[src/rtl/vga_pkg.sv]
// Shared definitions for the VGA pattern multiplexer.
// Latency: none (types and constants only).
// Backpressure: not applicable.
package vga_pkg;

    // Pixel combine mode applied at frame boundaries.
    typedef enum logic [1:0] {
        MODE_SELECT = 2'd0,
        MODE_AND    = 2'd1,
        MODE_OR     = 2'd2,
        MODE_AUTO   = 2'd3
    } mode_t;

    localparam int MODE_W = 2;

endpackage

[src/rtl/sw_debounce.sv]
// Two-flop synchroniser followed by a stability-counter debouncer for a switch bank.
// Latency: 2 sync cycles plus DEB_CYC stable cycles before the debounced value moves.
// Backpressure: none; the switch bank is sampled every cycle.
module sw_debounce #(
    parameter int WIDTH   = 1,
    parameter int DEB_CYC = 4
) (
    input  logic             clk_i,
    input  logic             reset_i,
    input  logic [WIDTH-1:0] raw_sw,
    output logic [WIDTH-1:0] deb_sw
);

    localparam int CNT_W = (DEB_CYC > 2) ? $clog2(DEB_CYC) : 1;

    logic [WIDTH-1:0] sync_q1;
    logic [WIDTH-1:0] sync_q2;
    logic [WIDTH-1:0] cand;
    logic [CNT_W-1:0] stable_cnt;

    // Bring the asynchronous switches into the clock domain.
    always_ff @(posedge clk_i or posedge reset_i) begin
        if (reset_i) begin
            sync_q1 <= '0;
            sync_q2 <= '0;
        end else begin
            sync_q1 <= raw_sw;
            sync_q2 <= sync_q1;
        end
    end

    // Track a candidate value; any change restarts the count, and the
    // candidate is accepted once it has held for DEB_CYC cycles.
    always_ff @(posedge clk_i or posedge reset_i) begin
        if (reset_i) begin
            cand       <= '0;
            stable_cnt <= '0;
            deb_sw     <= '0;
        end else if (sync_q2 != cand) begin
            cand       <= sync_q2;
            stable_cnt <= '0;
        end else if (cand != deb_sw) begin
            if (stable_cnt == CNT_W'(DEB_CYC - 1)) begin
                deb_sw     <= cand;
                stable_cnt <= '0;
            end else begin
                stable_cnt <= stable_cnt + CNT_W'(1);
            end
        end else begin
            stable_cnt <= '0;
        end
    end

endmodule

[src/rtl/vga_pattern_mux.sv]
// Selects or combines test-pattern sources per pixel; switch changes apply only at frame start.
// Latency: 1 cycle from active_i/src_rgb_i to rgb_o.
// Backpressure: none; one pixel is produced every cycle.
module vga_pattern_mux
    import vga_pkg::*;
#(
    parameter int NUM_SRC     = 4,
    parameter int CW          = 1,
    parameter int DEB_CYC     = 500000,
    parameter int AUTO_FRAMES = 60,
    localparam int SEL_W      = (NUM_SRC > 2) ? $clog2(NUM_SRC) : 1
) (
    input  logic                    clk_i,
    input  logic                    reset_i,
    input  logic [SEL_W-1:0]        sel_sw_i,
    input  logic [1:0]              mode_sw_i,
    input  logic                    frame_start_i,
    input  logic                    active_i,
    input  logic [NUM_SRC*3*CW-1:0] src_rgb_i,
    output logic [3*CW-1:0]         rgb_o,
    output logic [SEL_W-1:0]        cur_src_o,
    output logic [1:0]              cur_mode_o
);

    localparam int PW    = 3 * CW;
    localparam int CNT_W = (AUTO_FRAMES > 2) ? $clog2(AUTO_FRAMES) : 1;

    logic [SEL_W-1:0]  deb_sel;
    logic [MODE_W-1:0] deb_mode;
    logic [SEL_W-1:0]  sel_clamped;

    mode_t             cur_mode, nxt_mode;
    logic [SEL_W-1:0]  cur_src, nxt_src;
    logic [CNT_W-1:0]  frame_cnt, nxt_cnt;
    logic [PW-1:0]     pixel;

    sw_debounce #(.WIDTH(SEL_W), .DEB_CYC(DEB_CYC)) u_sel_deb (
        .clk_i   (clk_i),
        .reset_i (reset_i),
        .raw_sw  (sel_sw_i),
        .deb_sw  (deb_sel)
    );

    sw_debounce #(.WIDTH(MODE_W), .DEB_CYC(DEB_CYC)) u_mode_deb (
        .clk_i   (clk_i),
        .reset_i (reset_i),
        .raw_sw  (mode_sw_i),
        .deb_sw  (deb_mode)
    );

    // Out-of-range selections map onto the highest source.
    assign sel_clamped = (int'(deb_sel) >= NUM_SRC) ? SEL_W'(NUM_SRC - 1) : deb_sel;

    // Applied state only moves on frame_start_i, so a frame is never split.
    always_ff @(posedge clk_i or posedge reset_i) begin
        if (reset_i) begin
            cur_mode  <= MODE_SELECT;
            cur_src   <= '0;
            frame_cnt <= '0;
        end else begin
            cur_mode  <= nxt_mode;
            cur_src   <= nxt_src;
            frame_cnt <= nxt_cnt;
        end
    end

    // Next applied mode/source; debounced values are the registered ones,
    // so a coincident debouncer update is seen only at the following pulse.
    always_comb begin
        nxt_mode = cur_mode;
        nxt_src  = cur_src;
        nxt_cnt  = frame_cnt;
        if (frame_start_i) begin
            nxt_mode = mode_t'(deb_mode);
            if (mode_t'(deb_mode) == MODE_AUTO) begin
                if (cur_mode != MODE_AUTO) begin
                    nxt_src = sel_clamped;
                    nxt_cnt = '0;
                end else if (frame_cnt == CNT_W'(AUTO_FRAMES - 1)) begin
                    nxt_cnt = '0;
                    nxt_src = (cur_src == SEL_W'(NUM_SRC - 1)) ? '0 : cur_src + SEL_W'(1);
                end else begin
                    nxt_cnt = frame_cnt + CNT_W'(1);
                end
            end else begin
                nxt_src = sel_clamped;
                nxt_cnt = '0;
            end
        end
    end

    // Pixel colour from the applied mode: single source or bitwise fold of all.
    always_comb begin
        logic [PW-1:0] pix_and;
        logic [PW-1:0] pix_or;
        pix_and = '1;
        pix_or  = '0;
        for (int k = 0; k < NUM_SRC; k++) begin
            pix_and = pix_and & src_rgb_i[k*PW +: PW];
            pix_or  = pix_or  | src_rgb_i[k*PW +: PW];
        end
        case (cur_mode)
            MODE_AND: pixel = pix_and;
            MODE_OR:  pixel = pix_or;
            default:  pixel = src_rgb_i[int'(cur_src)*PW +: PW];
        endcase
    end

    // Registered pixel output, blanked outside the visible area.
    always_ff @(posedge clk_i or posedge reset_i) begin
        if (reset_i) begin
            rgb_o <= '0;
        end else begin
            rgb_o <= active_i ? pixel : '0;
        end
    end

    assign cur_src_o  = cur_src;
    assign cur_mode_o = cur_mode;

endmodule

[config.mk]
export PLATFORM = asap7
export DESIGN_NAME = vga_pattern_mux
export DESIGN_NICKNAME = d
export VERILOG_FILES = /design/src/rtl/vga_pkg.sv /design/src/rtl/sw_debounce.sv /design/src/rtl/vga_pattern_mux.sv
export SDC_FILE = /design/constraint.sdc
export NUM_CORES = 1
export LEC_CHECK = 0
export ABC_CLOCK_PERIOD_IN_PS = 370
export BUFFER_PORTS_ARGS = -buffer_cell BUFx4_ASAP7_75t_R
export CORE_MARGIN = 1.5
export CORE_UTILIZATION = 35
export CORNER = TC
export CTS_CLUSTER_DIAMETER = 8
export DETAILED_ROUTE_END_ITERATION = 7
export PLACE_DENSITY = 0.64
export SYNTH_ARGS = -nofsm -noshare
export SYNTH_HDL_FRONTEND = slang
export SYNTH_SLANG_ARGS = --single-unit
[constraint.sdc]
# times in ps, capacitances in fF
create_clock -name clk_i -period 370 [get_ports clk_i]
set_input_delay 74 -clock clk_i [delete_from_list [all_inputs] [get_ports clk_i]]
set_output_delay 74 -clock clk_i [all_outputs]
set_load 0.5 [all_outputs]
[asap7_excerpts/config.mk]
# Excerpt of asap7/config.mk
# A value set with ?= is a default, which the design's own settings replace.
export DONT_USE_CELLS          = *x1p*_ASAP7* *xp*_ASAP7*
export DONT_USE_CELLS          += SDF* ICG*
export PLACE_DENSITY ?= 0.60
export MIN_ROUTING_LAYER       ?= M2
export MIN_CLK_ROUTING_LAYER   ?= M4
export MAX_ROUTING_LAYER       ?= M7
[asap7_excerpts/tech.lef]
# Excerpt of asap7/lef/asap7_tech_1x_201209.lef
LAYER M1
  TYPE ROUTING ;
  DIRECTION VERTICAL ;
  PITCH 0.036 ;
  WIDTH 0.018 ;
END M1
LAYER M2
  TYPE ROUTING ;
  DIRECTION HORIZONTAL ;
  WIDTH 0.018 ;
  PITCH 0.045 0.036 ;
END M2
LAYER M3
  TYPE ROUTING ;
  DIRECTION VERTICAL ;
  PITCH 0.036 ;
  WIDTH 0.018 ;
END M3
LAYER M4
  TYPE ROUTING ;
  DIRECTION HORIZONTAL ;
  PITCH 0.048 ;
  WIDTH 0.024 ;
END M4
LAYER M5
  TYPE ROUTING ;
  DIRECTION VERTICAL ;
  PITCH 0.048 ;
  WIDTH 0.024 ;
END M5
LAYER M6
  TYPE ROUTING ;
  DIRECTION HORIZONTAL ;
  PITCH 0.064 ;
  WIDTH 0.032 ;
END M6
LAYER M7
  TYPE ROUTING ;
  DIRECTION VERTICAL ;
  PITCH 0.064 ;
  WIDTH 0.032 ;
  TYPE ROUTING ;
  DIRECTION VERTICAL ;
END M7
# Excerpt of asap7/lef/asap7sc7p5t_28_R_1x_220121a.lef
SITE asap7sc7p5t
  CLASS CORE ;
  SIZE 0.054 BY 0.270 ;
END asap7sc7p5t
[asap7_excerpts/setRC.tcl]
# Excerpt of asap7/setRC.tcl
# Resistance in kohm and capacitance in fF, per um of wire. Final timing uses extracted values instead.
set_layer_rc -layer M2 -resistance 4.62311E-02 -capacitance 1.84542E-01
set_layer_rc -layer M3 -resistance 3.63251E-02 -capacitance 1.53955E-01
set_layer_rc -layer M4 -resistance 2.03083E-02 -capacitance 1.89434E-01
set_layer_rc -layer M5 -resistance 1.93005E-02 -capacitance 1.71593E-01
set_layer_rc -layer M6 -resistance 1.18619E-02 -capacitance 1.76146E-01
set_layer_rc -layer M7 -resistance 1.25311E-02 -capacitance 1.47030E-01
set_wire_rc -signal -resistance 3.23151E-02 -capacitance 1.73323E-01
set_wire_rc -clock -resistance 5.13971E-02 -capacitance 1.44549E-01
[asap7_excerpts/cells.lib]
/* An excerpt, not the whole library; the values are those that the flow read. Cells: for some kinds
   of gate, the type with the most instances after synthesis. Some cells of the worst setup path
   after synthesis are included. Delay tables are given for some arcs of that path, cut to the rows
   and columns near its slews and loads. All files have the units and conditions of the first.
   Everything else is left out. */
/* asap7/lib/NLDM/asap7sc7p5t_INVBUF_RVT_TT_nldm_220122.lib.gz */
library (asap7sc7p5t_INVBUF_RVT_TT_nldm_211120) {
  delay_model : table_lookup;
  capacitive_load_unit (1,ff);
  leakage_power_unit : "1pW";
  time_unit : "1ps";
  voltage_unit : "1V";
  nom_temperature : 25;
  nom_voltage : 0.7;
  operating_conditions (PVT_0P7V_25C) {
    process : 1;
    temperature : 25;
    voltage : 0.7;
  }
  lu_table_template (delay_template_7x7_x1) {
    variable_1 : input_net_transition;
    variable_2 : total_output_net_capacitance;
  }
  cell (BUFx6f_ASAP7_75t_R) {
    area : 0.1458;
    pin (Y) {
      direction : output;
      function : "A";
      max_capacitance : 184.32;
      timing () {
        related_pin : "A";
        timing_sense : positive_unate;
        timing_type : combinational;
        cell_fall (delay_template_7x7_x1) {
          index_1 ("20, 40, 80");
          index_2 ("2.88, 5.76");
          values ( \
            "21.2604, 23.4789", \
            "27.2737, 29.6023", \
            "35.5785, 38.1133" \
          );
        }
      }
    }
    pin (A) {
      direction : input;
      capacitance : 1.20287;
    }
  }
  cell (INVx1_ASAP7_75t_R) {
    area : 0.04374;
    leakage_power () {
      value : 51.1588;
    }
    pin (Y) {
      direction : output;
      function : "!A";
      max_capacitance : 46.08;
    }
    pin (A) {
      direction : input;
      capacitance : 0.619928;
    }
  }
}
/* asap7/lib/NLDM/asap7sc7p5t_OA_RVT_TT_nldm_211120.lib.gz */
library (asap7sc7p5t_OA_RVT_TT_nldm_211120) {
  lu_table_template (delay_template_7x7_x1) {
    variable_1 : input_net_transition;
    variable_2 : total_output_net_capacitance;
  }
  cell (OA31x2_ASAP7_75t_R) {
    area : 0.2187;
    pin (Y) {
      direction : output;
      function : "(A1 * B1) + (A2 * B1) + (A3 * B1)";
      max_capacitance : 92.16;
      timing () {
        related_pin : "A1";
        timing_sense : positive_unate;
        timing_type : combinational;
        cell_fall (delay_template_7x7_x1) {
          index_1 ("20, 40");
          index_2 ("2.88, 5.76");
          values ( \
            "31.1064, 36.925", \
            "34.6143, 40.5033" \
          );
        }
      }
    }
    pin (A1) {
      direction : input;
      capacitance : 0.881756;
    }
    pin (A2) {
      direction : input;
      capacitance : 0.886317;
    }
    pin (A3) {
      direction : input;
      capacitance : 1.06364;
    }
    pin (B1) {
      direction : input;
      capacitance : 0.5018;
    }
  }
}
/* asap7/lib/NLDM/asap7sc7p5t_SEQ_RVT_TT_nldm_220123.lib */
library (asap7sc7p5t_SEQ_RVT_TT_nldm_220123) {
  lu_table_template (delay_template_7x7) {
    variable_1 : input_net_transition;
    variable_2 : total_output_net_capacitance;
  }
  cell (DFFASRHQNx1_ASAP7_75t_R) {
    area : 0.37908;
    leakage_power () {
      value : 288.555;
    }
    pin (QN) {
      direction : output;
      function : "IQN";
      max_capacitance : 46.08;
      timing () {
        related_pin : "CLK";
        timing_sense : non_unate;
        timing_type : rising_edge;
        cell_fall (delay_template_7x7) {
          index_1 ("5, 10");
          index_2 ("1.44, 2.88, 5.76, 11.52");
          values ( \
            "58.133, 67.2161, 80.6453, 102.26", \
            "59.8579, 68.9454, 82.3745, 103.994" \
          );
        }
      }
    }
    pin (CLK) {
      direction : input;
      capacitance : 0.462899;
    }
    pin (D) {
      direction : input;
      capacitance : 0.561679;
    }
    pin (RESETN) {
      direction : input;
      capacitance : 0.73979;
    }
    pin (SETN) {
      direction : input;
      capacitance : 1.07945;
    }
    ff (IQN,IQNN) {
      clear : "!SETN";
      clocked_on : "CLK";
      next_state : "!D";
      preset : "!RESETN";
    }
  }
}
/* asap7/lib/NLDM/asap7sc7p5t_SIMPLE_RVT_TT_nldm_211120.lib.gz */
library (asap7sc7p5t_SIMPLE_RVT_TT_nldm_211120) {
  lu_table_template (delay_template_7x7_x1) {
    variable_1 : input_net_transition;
    variable_2 : total_output_net_capacitance;
  }
  cell (AND2x2_ASAP7_75t_R) {
    area : 0.08748;
    pin (Y) {
      direction : output;
      function : "(A * B)";
      max_capacitance : 92.16;
      timing () {
        related_pin : "A";
        timing_sense : positive_unate;
        timing_type : combinational;
        cell_fall (delay_template_7x7_x1) {
          index_1 ("10, 20");
          index_2 ("1.44, 2.88");
          values ( \
            "21.725, 24.9537", \
            "25.4196, 28.5315" \
          );
        }
      }
    }
    pin (A) {
      direction : input;
      capacitance : 0.483326;
    }
    pin (B) {
      direction : input;
      capacitance : 0.526322;
    }
  }
  cell (NAND2x1_ASAP7_75t_R) {
    area : 0.08748;
    leakage_power () {
      value : 91.2355;
    }
    pin (Y) {
      direction : output;
      function : "(!A) + (!B)";
      max_capacitance : 46.08;
    }
    pin (A) {
      direction : input;
      capacitance : 0.990183;
    }
    pin (B) {
      direction : input;
      capacitance : 0.990331;
    }
  }
  cell (OR5x1_ASAP7_75t_R) {
    area : 0.11664;
    pin (Y) {
      direction : output;
      function : "(A) + (B) + (C) + (D) + (E)";
      max_capacitance : 46.08;
      timing () {
        related_pin : "A";
        timing_sense : positive_unate;
        timing_type : combinational;
        cell_fall (delay_template_7x7_x1) {
          index_1 ("40, 80, 160");
          index_2 ("1.44, 2.88, 5.76, 11.52");
          values ( \
            "49.4377, 56.6735, 68.7139, 89.2753", \
            "58.7202, 66.1094, 78.1715, 98.5103", \
            "72.0429, 79.4528, 91.5553, 112.456" \
          );
        }
      }
      timing () {
        related_pin : "C";
        timing_sense : positive_unate;
        timing_type : combinational;
        cell_fall (delay_template_7x7_x1) {
          index_1 ("20, 40");
          index_2 ("0.72, 1.44, 2.88");
          values ( \
            "46.1618, 50.6988, 57.9767", \
            "50.0224, 54.5835, 61.8386" \
          );
        }
      }
    }
    pin (A) {
      direction : input;
      capacitance : 0.516661;
    }
    pin (B) {
      direction : input;
      capacitance : 0.469667;
    }
    pin (C) {
      direction : input;
      capacitance : 0.468006;
    }
    pin (D) {
      direction : input;
      capacitance : 0.468636;
    }
    pin (E) {
      direction : input;
      capacitance : 0.505944;
    }
  }
}
* Use of the excerpt's cells after synthesis
** Cells by type
- DFFASRHQNx1 :: count 67, area 25.398 µm²
- INVx1 :: count 52, area 2.274 µm²
- NAND2x1 :: count 31, area 2.712 µm²
- AND2x2 :: count 12, area 1.050 µm²
- OR5x1 :: count 10, area 1.166 µm²
- OA31x2 :: count 2, area 0.437 µm²
- BUFx6f :: count 1, area 0.146 µm²
- other types (23) :: count 178, area 19.493 µm²
- all cells :: count 353, area 52.678 µm²

* Slew, load and delay along the worst setup path after synthesis
Ideal clock, no wire load.
** Launch
- Kind :: flip-flop to flip-flop
- Clock arrival at the launching flip-flop :: 0.0 ps
** Arcs
- DFFASRHQNx1 :: timing arc CLK->QN, edges rise->fall, input transition 0.0 ps, load 4.19 fF, arc delay 71.6 ps, arrival at the output 71.6 ps
- OR5x1 :: timing arc A->Y, edges fall->fall, input transition 46.4 ps, load 4.15 fF, arc delay 63.5 ps, arrival at the output 135.1 ps
- OR5x1 :: timing arc C->Y, edges fall->fall, input transition 39.9 ps, load 1.82 fF, arc delay 56.5 ps, arrival at the output 191.5 ps
- OA31x2 :: timing arc A1->Y, edges fall->fall, input transition 24.6 ps, load 4.89 fF, arc delay 36.0 ps, arrival at the output 227.5 ps
- BUFx6f :: timing arc A->Y, edges fall->fall, input transition 24.9 ps, load 5.36 fF, arc delay 24.7 ps, arrival at the output 252.2 ps
- AND2x2 :: timing arc A->Y, edges fall->fall, input transition 11.2 ps, load 0.56 fF, arc delay 20.2 ps, arrival at the output 272.4 ps
** End of the path
- Arrival time :: 272.4 ps
- Required time :: 362.0 ps
- Slack :: 89.6 ps

==> results.yml <==
die:
  fp.dieArea_um2: 233
  initial_core_util_pct: 36.3
  num_rows: 44
  die_w_um: 15.3
  core_um2: 145
  die_h_um: 15.3
  ioPinCount: 27
placed_design:
  gp_congestion: 0.531
  post-place-ws_ps: 62.0
  portBuffers: 26
  hpwl_um: 644
route:
  wire_per_inst_um: 1.64
  routed_wl_um: 889
  drtIter0Drc: 126
  drt.antenna.violating_nets: 0
  via_count: 3493
  viasPerCell: 6.44
  route.detailed.drc: 0
  dr.pass1.iters: 4
finish:
  post-route-util_pct: 42.8
  n_fill_cell: 714
  drive_gt1_share_pct: 24.0
  layout.nets: 469
  syn_to_final_growth_pct: 17.7
  diodes: 0
synthesis:
  synth_comb_area_leader: "simple AND/OR/NAND/NOR gates"
  synthFlopType: "DFFASRHQNx1"
  synthSimpleGateAreaFrac_pct: 26.5
  syn_area_um2: 52.7
  yosys_register_bits: 67
  ys_warn_count: 1
  async_flop_share_pct: 100
  yosys.area_share.xor_xnor_pct: 4.87
  netlist-cell-type-count: 30
  synthCells: 353
  ys_seq_area_share_pct: 48.2
  synth_fa_ha_area_share_pct: 0
  synth-compound-area-share_pct: 14.6
  avgSynthCellArea_um2: 0.149
sta:
  relSlewSlack_pct: 62.1
  period_needed_ps: 318
  tns_ps: 0
  tightest_slew_ps: 121
  max_freq_ghz: 3.15
  worst_slack_ps: 52.0
  hold_viol: 0
  rsz0062_at_grt: "no"
  setup_viol: 0
  slew_viol_final: 0
  skew_ps: 4.37
  finalCritPeriodShare_pct: 85.9
job:
  maxCapViolCount: 0
power:
  leakagePower_nw: 39.9
  power_density_nw_per_um2: 5230
  ir_worst_vdd_mv: 1.75
min_path:
  holdPathStages: 1
  holdCritPathClass: "primary input to register"
setup_path:
  worstPathArrival_ps: 244
  cp-end-kind: "primary output"
  ff2ff_path_depth: 4
  crit_fanout: 15
  crit_required_ps: 296
  worst_setup_path_start_kind: "register"
  worst-setup-path-type: "register to primary output"
cts:
  path_clk_slew_ps: 22
  htree_levels: 3
  cts.hold.buffers_added: 0
  cts.root.buffer_cell: "BUFx4"
  postCtsSetupRepairBufs: 0
  clk_path_buf_depth: 2
  numClockSinks: 67
  numCtsBuffers: 9
  clkLatencyLatePin_ps: 64
  tritoncts: "built"
  cts_resized: 0
global_routing:
  use_m2_pct: 11.3
  use_m3_pct: 9.33
  first_global_vias: 3291
  grt_max_degree: 46
  grt.total_usage_pct: 4.90
  gr-usage-m4_pct: 1.85
  gr-max-usage-layer: "M2"
  grt-ovfl-total: 0
  grt_pass1_wl_mm: 1.50
run_status:
  outcome: "finished clean"
logic make-up (layout without fill, tap and decap cells):
group           after synthesis  after routing
simple gates                148            148
flops                        67             67
buf+inv                      61             96
compound gates               60             60
xor+xnor                     16             16
other cells                   1             67
report_power, final:
group / internal [mW] / switching, mW / leakage (nW) / total, mW
Sequential: 0.133 / 0.00414 / 10.0 / 0.137
Clock: 0.0704 / 0.0800 / 2.11 / 0.150
Combinational: 0.0159 / 0.0214 / 27.8 / 0.0373
path summary, 6_finish.rpt:
kind	from	end	slack, ps
worst max-delay path	cur_src_o[0]$_DFFE_PP0P_	cur_src_o[0]	52
worst min-delay path	sel_sw_i[0]	u_sel_deb.sync_q1[0]$_DFF_PP0_	16
worst max register to register	u_mode_deb.stable_cnt[0]$_DFF_PP0_	u_mode_deb.stable_cnt[13]$_DFF_PP0_	58
worst min register to register	u_sel_deb.sync_q1[1]$_DFF_PP0_	u_sel_deb.sync_q2[1]$_DFF_PP0_	43
max in group asynchronous	reset_i	u_sel_deb.stable_cnt[14]$_DFF_PP0_	241
min in group asynchronous	reset_i	rgb_o[0]$_DFF_PP0_	38
area by class of cell:
| cell class | count | area, um2 | area share [%] |
|---|---|---|---|
| Multi-Input combinational cell | 224 | 24.2 | 39.1 |
| Clock inverter | 5 | 0.423 | 0.682 |
| Tie cell | 67 | 2.93 | 4.72 |
| Tap cell | 88 | 2.57 | 4.14 |
| Sequential cell | 67 | 25.4 | 40.9 |
| Clock buffer | 11 | 1.30 | 2.09 |
| Inverter | 52 | 2.29 | 3.69 |
| Timing Repair Buffer | 28 | 2.89 | 4.65 |
worst max-delay path: stages, from the launching register on:
cell and delay [ps]:
DFFASRHQNx1 111, INVx1 33, BUFx4 36
layout by cell type (no fill, tap or decap):
cell type,instances
OR2x2,5
BUFx3,1
BUFx6f,1
BUFx10,1
AO21x1,3
INVx1,51
OR4x1,15
DFFASRHQNx1,67
AND3x1,27
OA31x2,2
INVx3,3
XNOR2x2,6
OA211x2,10
NOR2x1,8
OAI22x1,1
AOI211x1,3
NOR3x1,4
INVx5,2
BUFx4,35
OA22x2,1
OAI21x1,15
TIEHIx1,67
NAND2x1,31
BUFx8,1
AO31x2,3
OR5x1,10
AND5x1,3
AND2x2,12
OA21x2,15
AOI21x1,3
AO221x1,2
INVx2,1
XOR2x2,10
AND4x1,8
OR3x1,25
AOI221x1,2
registers in the layout, summed over array words and instances, names as in the netlist:
register	flops
rgb_o	3
frame_cnt	6
u_mode_deb.deb_sw	2
u_sel_deb.deb_sw	2
u_sel_deb.cand	2
u_mode_deb.cand	2
u_sel_deb.sync_q2	2
cur_src_o	2
cur_mode_o	2
u_sel_deb.sync_q1	2
u_mode_deb.sync_q1	2
u_sel_deb.stable_cnt	19
u_mode_deb.sync_q2	2
u_mode_deb.stable_cnt	19
metal layers:
| metal | up-vias | wire length, um |
|---|---|---|
| M7 | - | 0 |
| M6 | 0 | 0 |
| M5 | 0 | 17 |
| M4 | 12 | 71 |
| M3 | 149 | 422 |
| M2 | 1978 | 378 |
| M1 | 1354 | - |
synth_stat cells, types with 4 or more instances:
library cell,instances,area [um2]
OR4x1,15,1.53
AND4x1,8,0.816
OR3x1,25,2.19
NAND2x1,31,2.71
DFFASRHQNx1,67,25.4
INVx1,52,2.27
OR2x2,5,0.437
XNOR2x2,6,0.962
AND3x1,27,2.36
OR5x1,10,1.17
NOR2x1,8,0.700
OA211x2,10,1.17
OA21x2,15,1.53
BUFx2,8,0.583
NOR3x1,4,0.642
XOR2x2,10,1.60
OAI21x1,15,1.75
AND2x2,12,1.05
stage by stage:
step	cell area [um2]	hold WS [ps]	power, mW	cells
4_1_cts	62.0	14.7	0.328	542
2_1_floorplan	55.6	46.6	0.166	419
3_3_place_gp	60.3	46.8	0.178	526
5_1_grt	62.0	11.0	0.338	542
3_5_place_dp	60.3	47.5	0.178	526
6_report	62.0	16.2	0.324	542
Power figures use the tool's default switching activity.
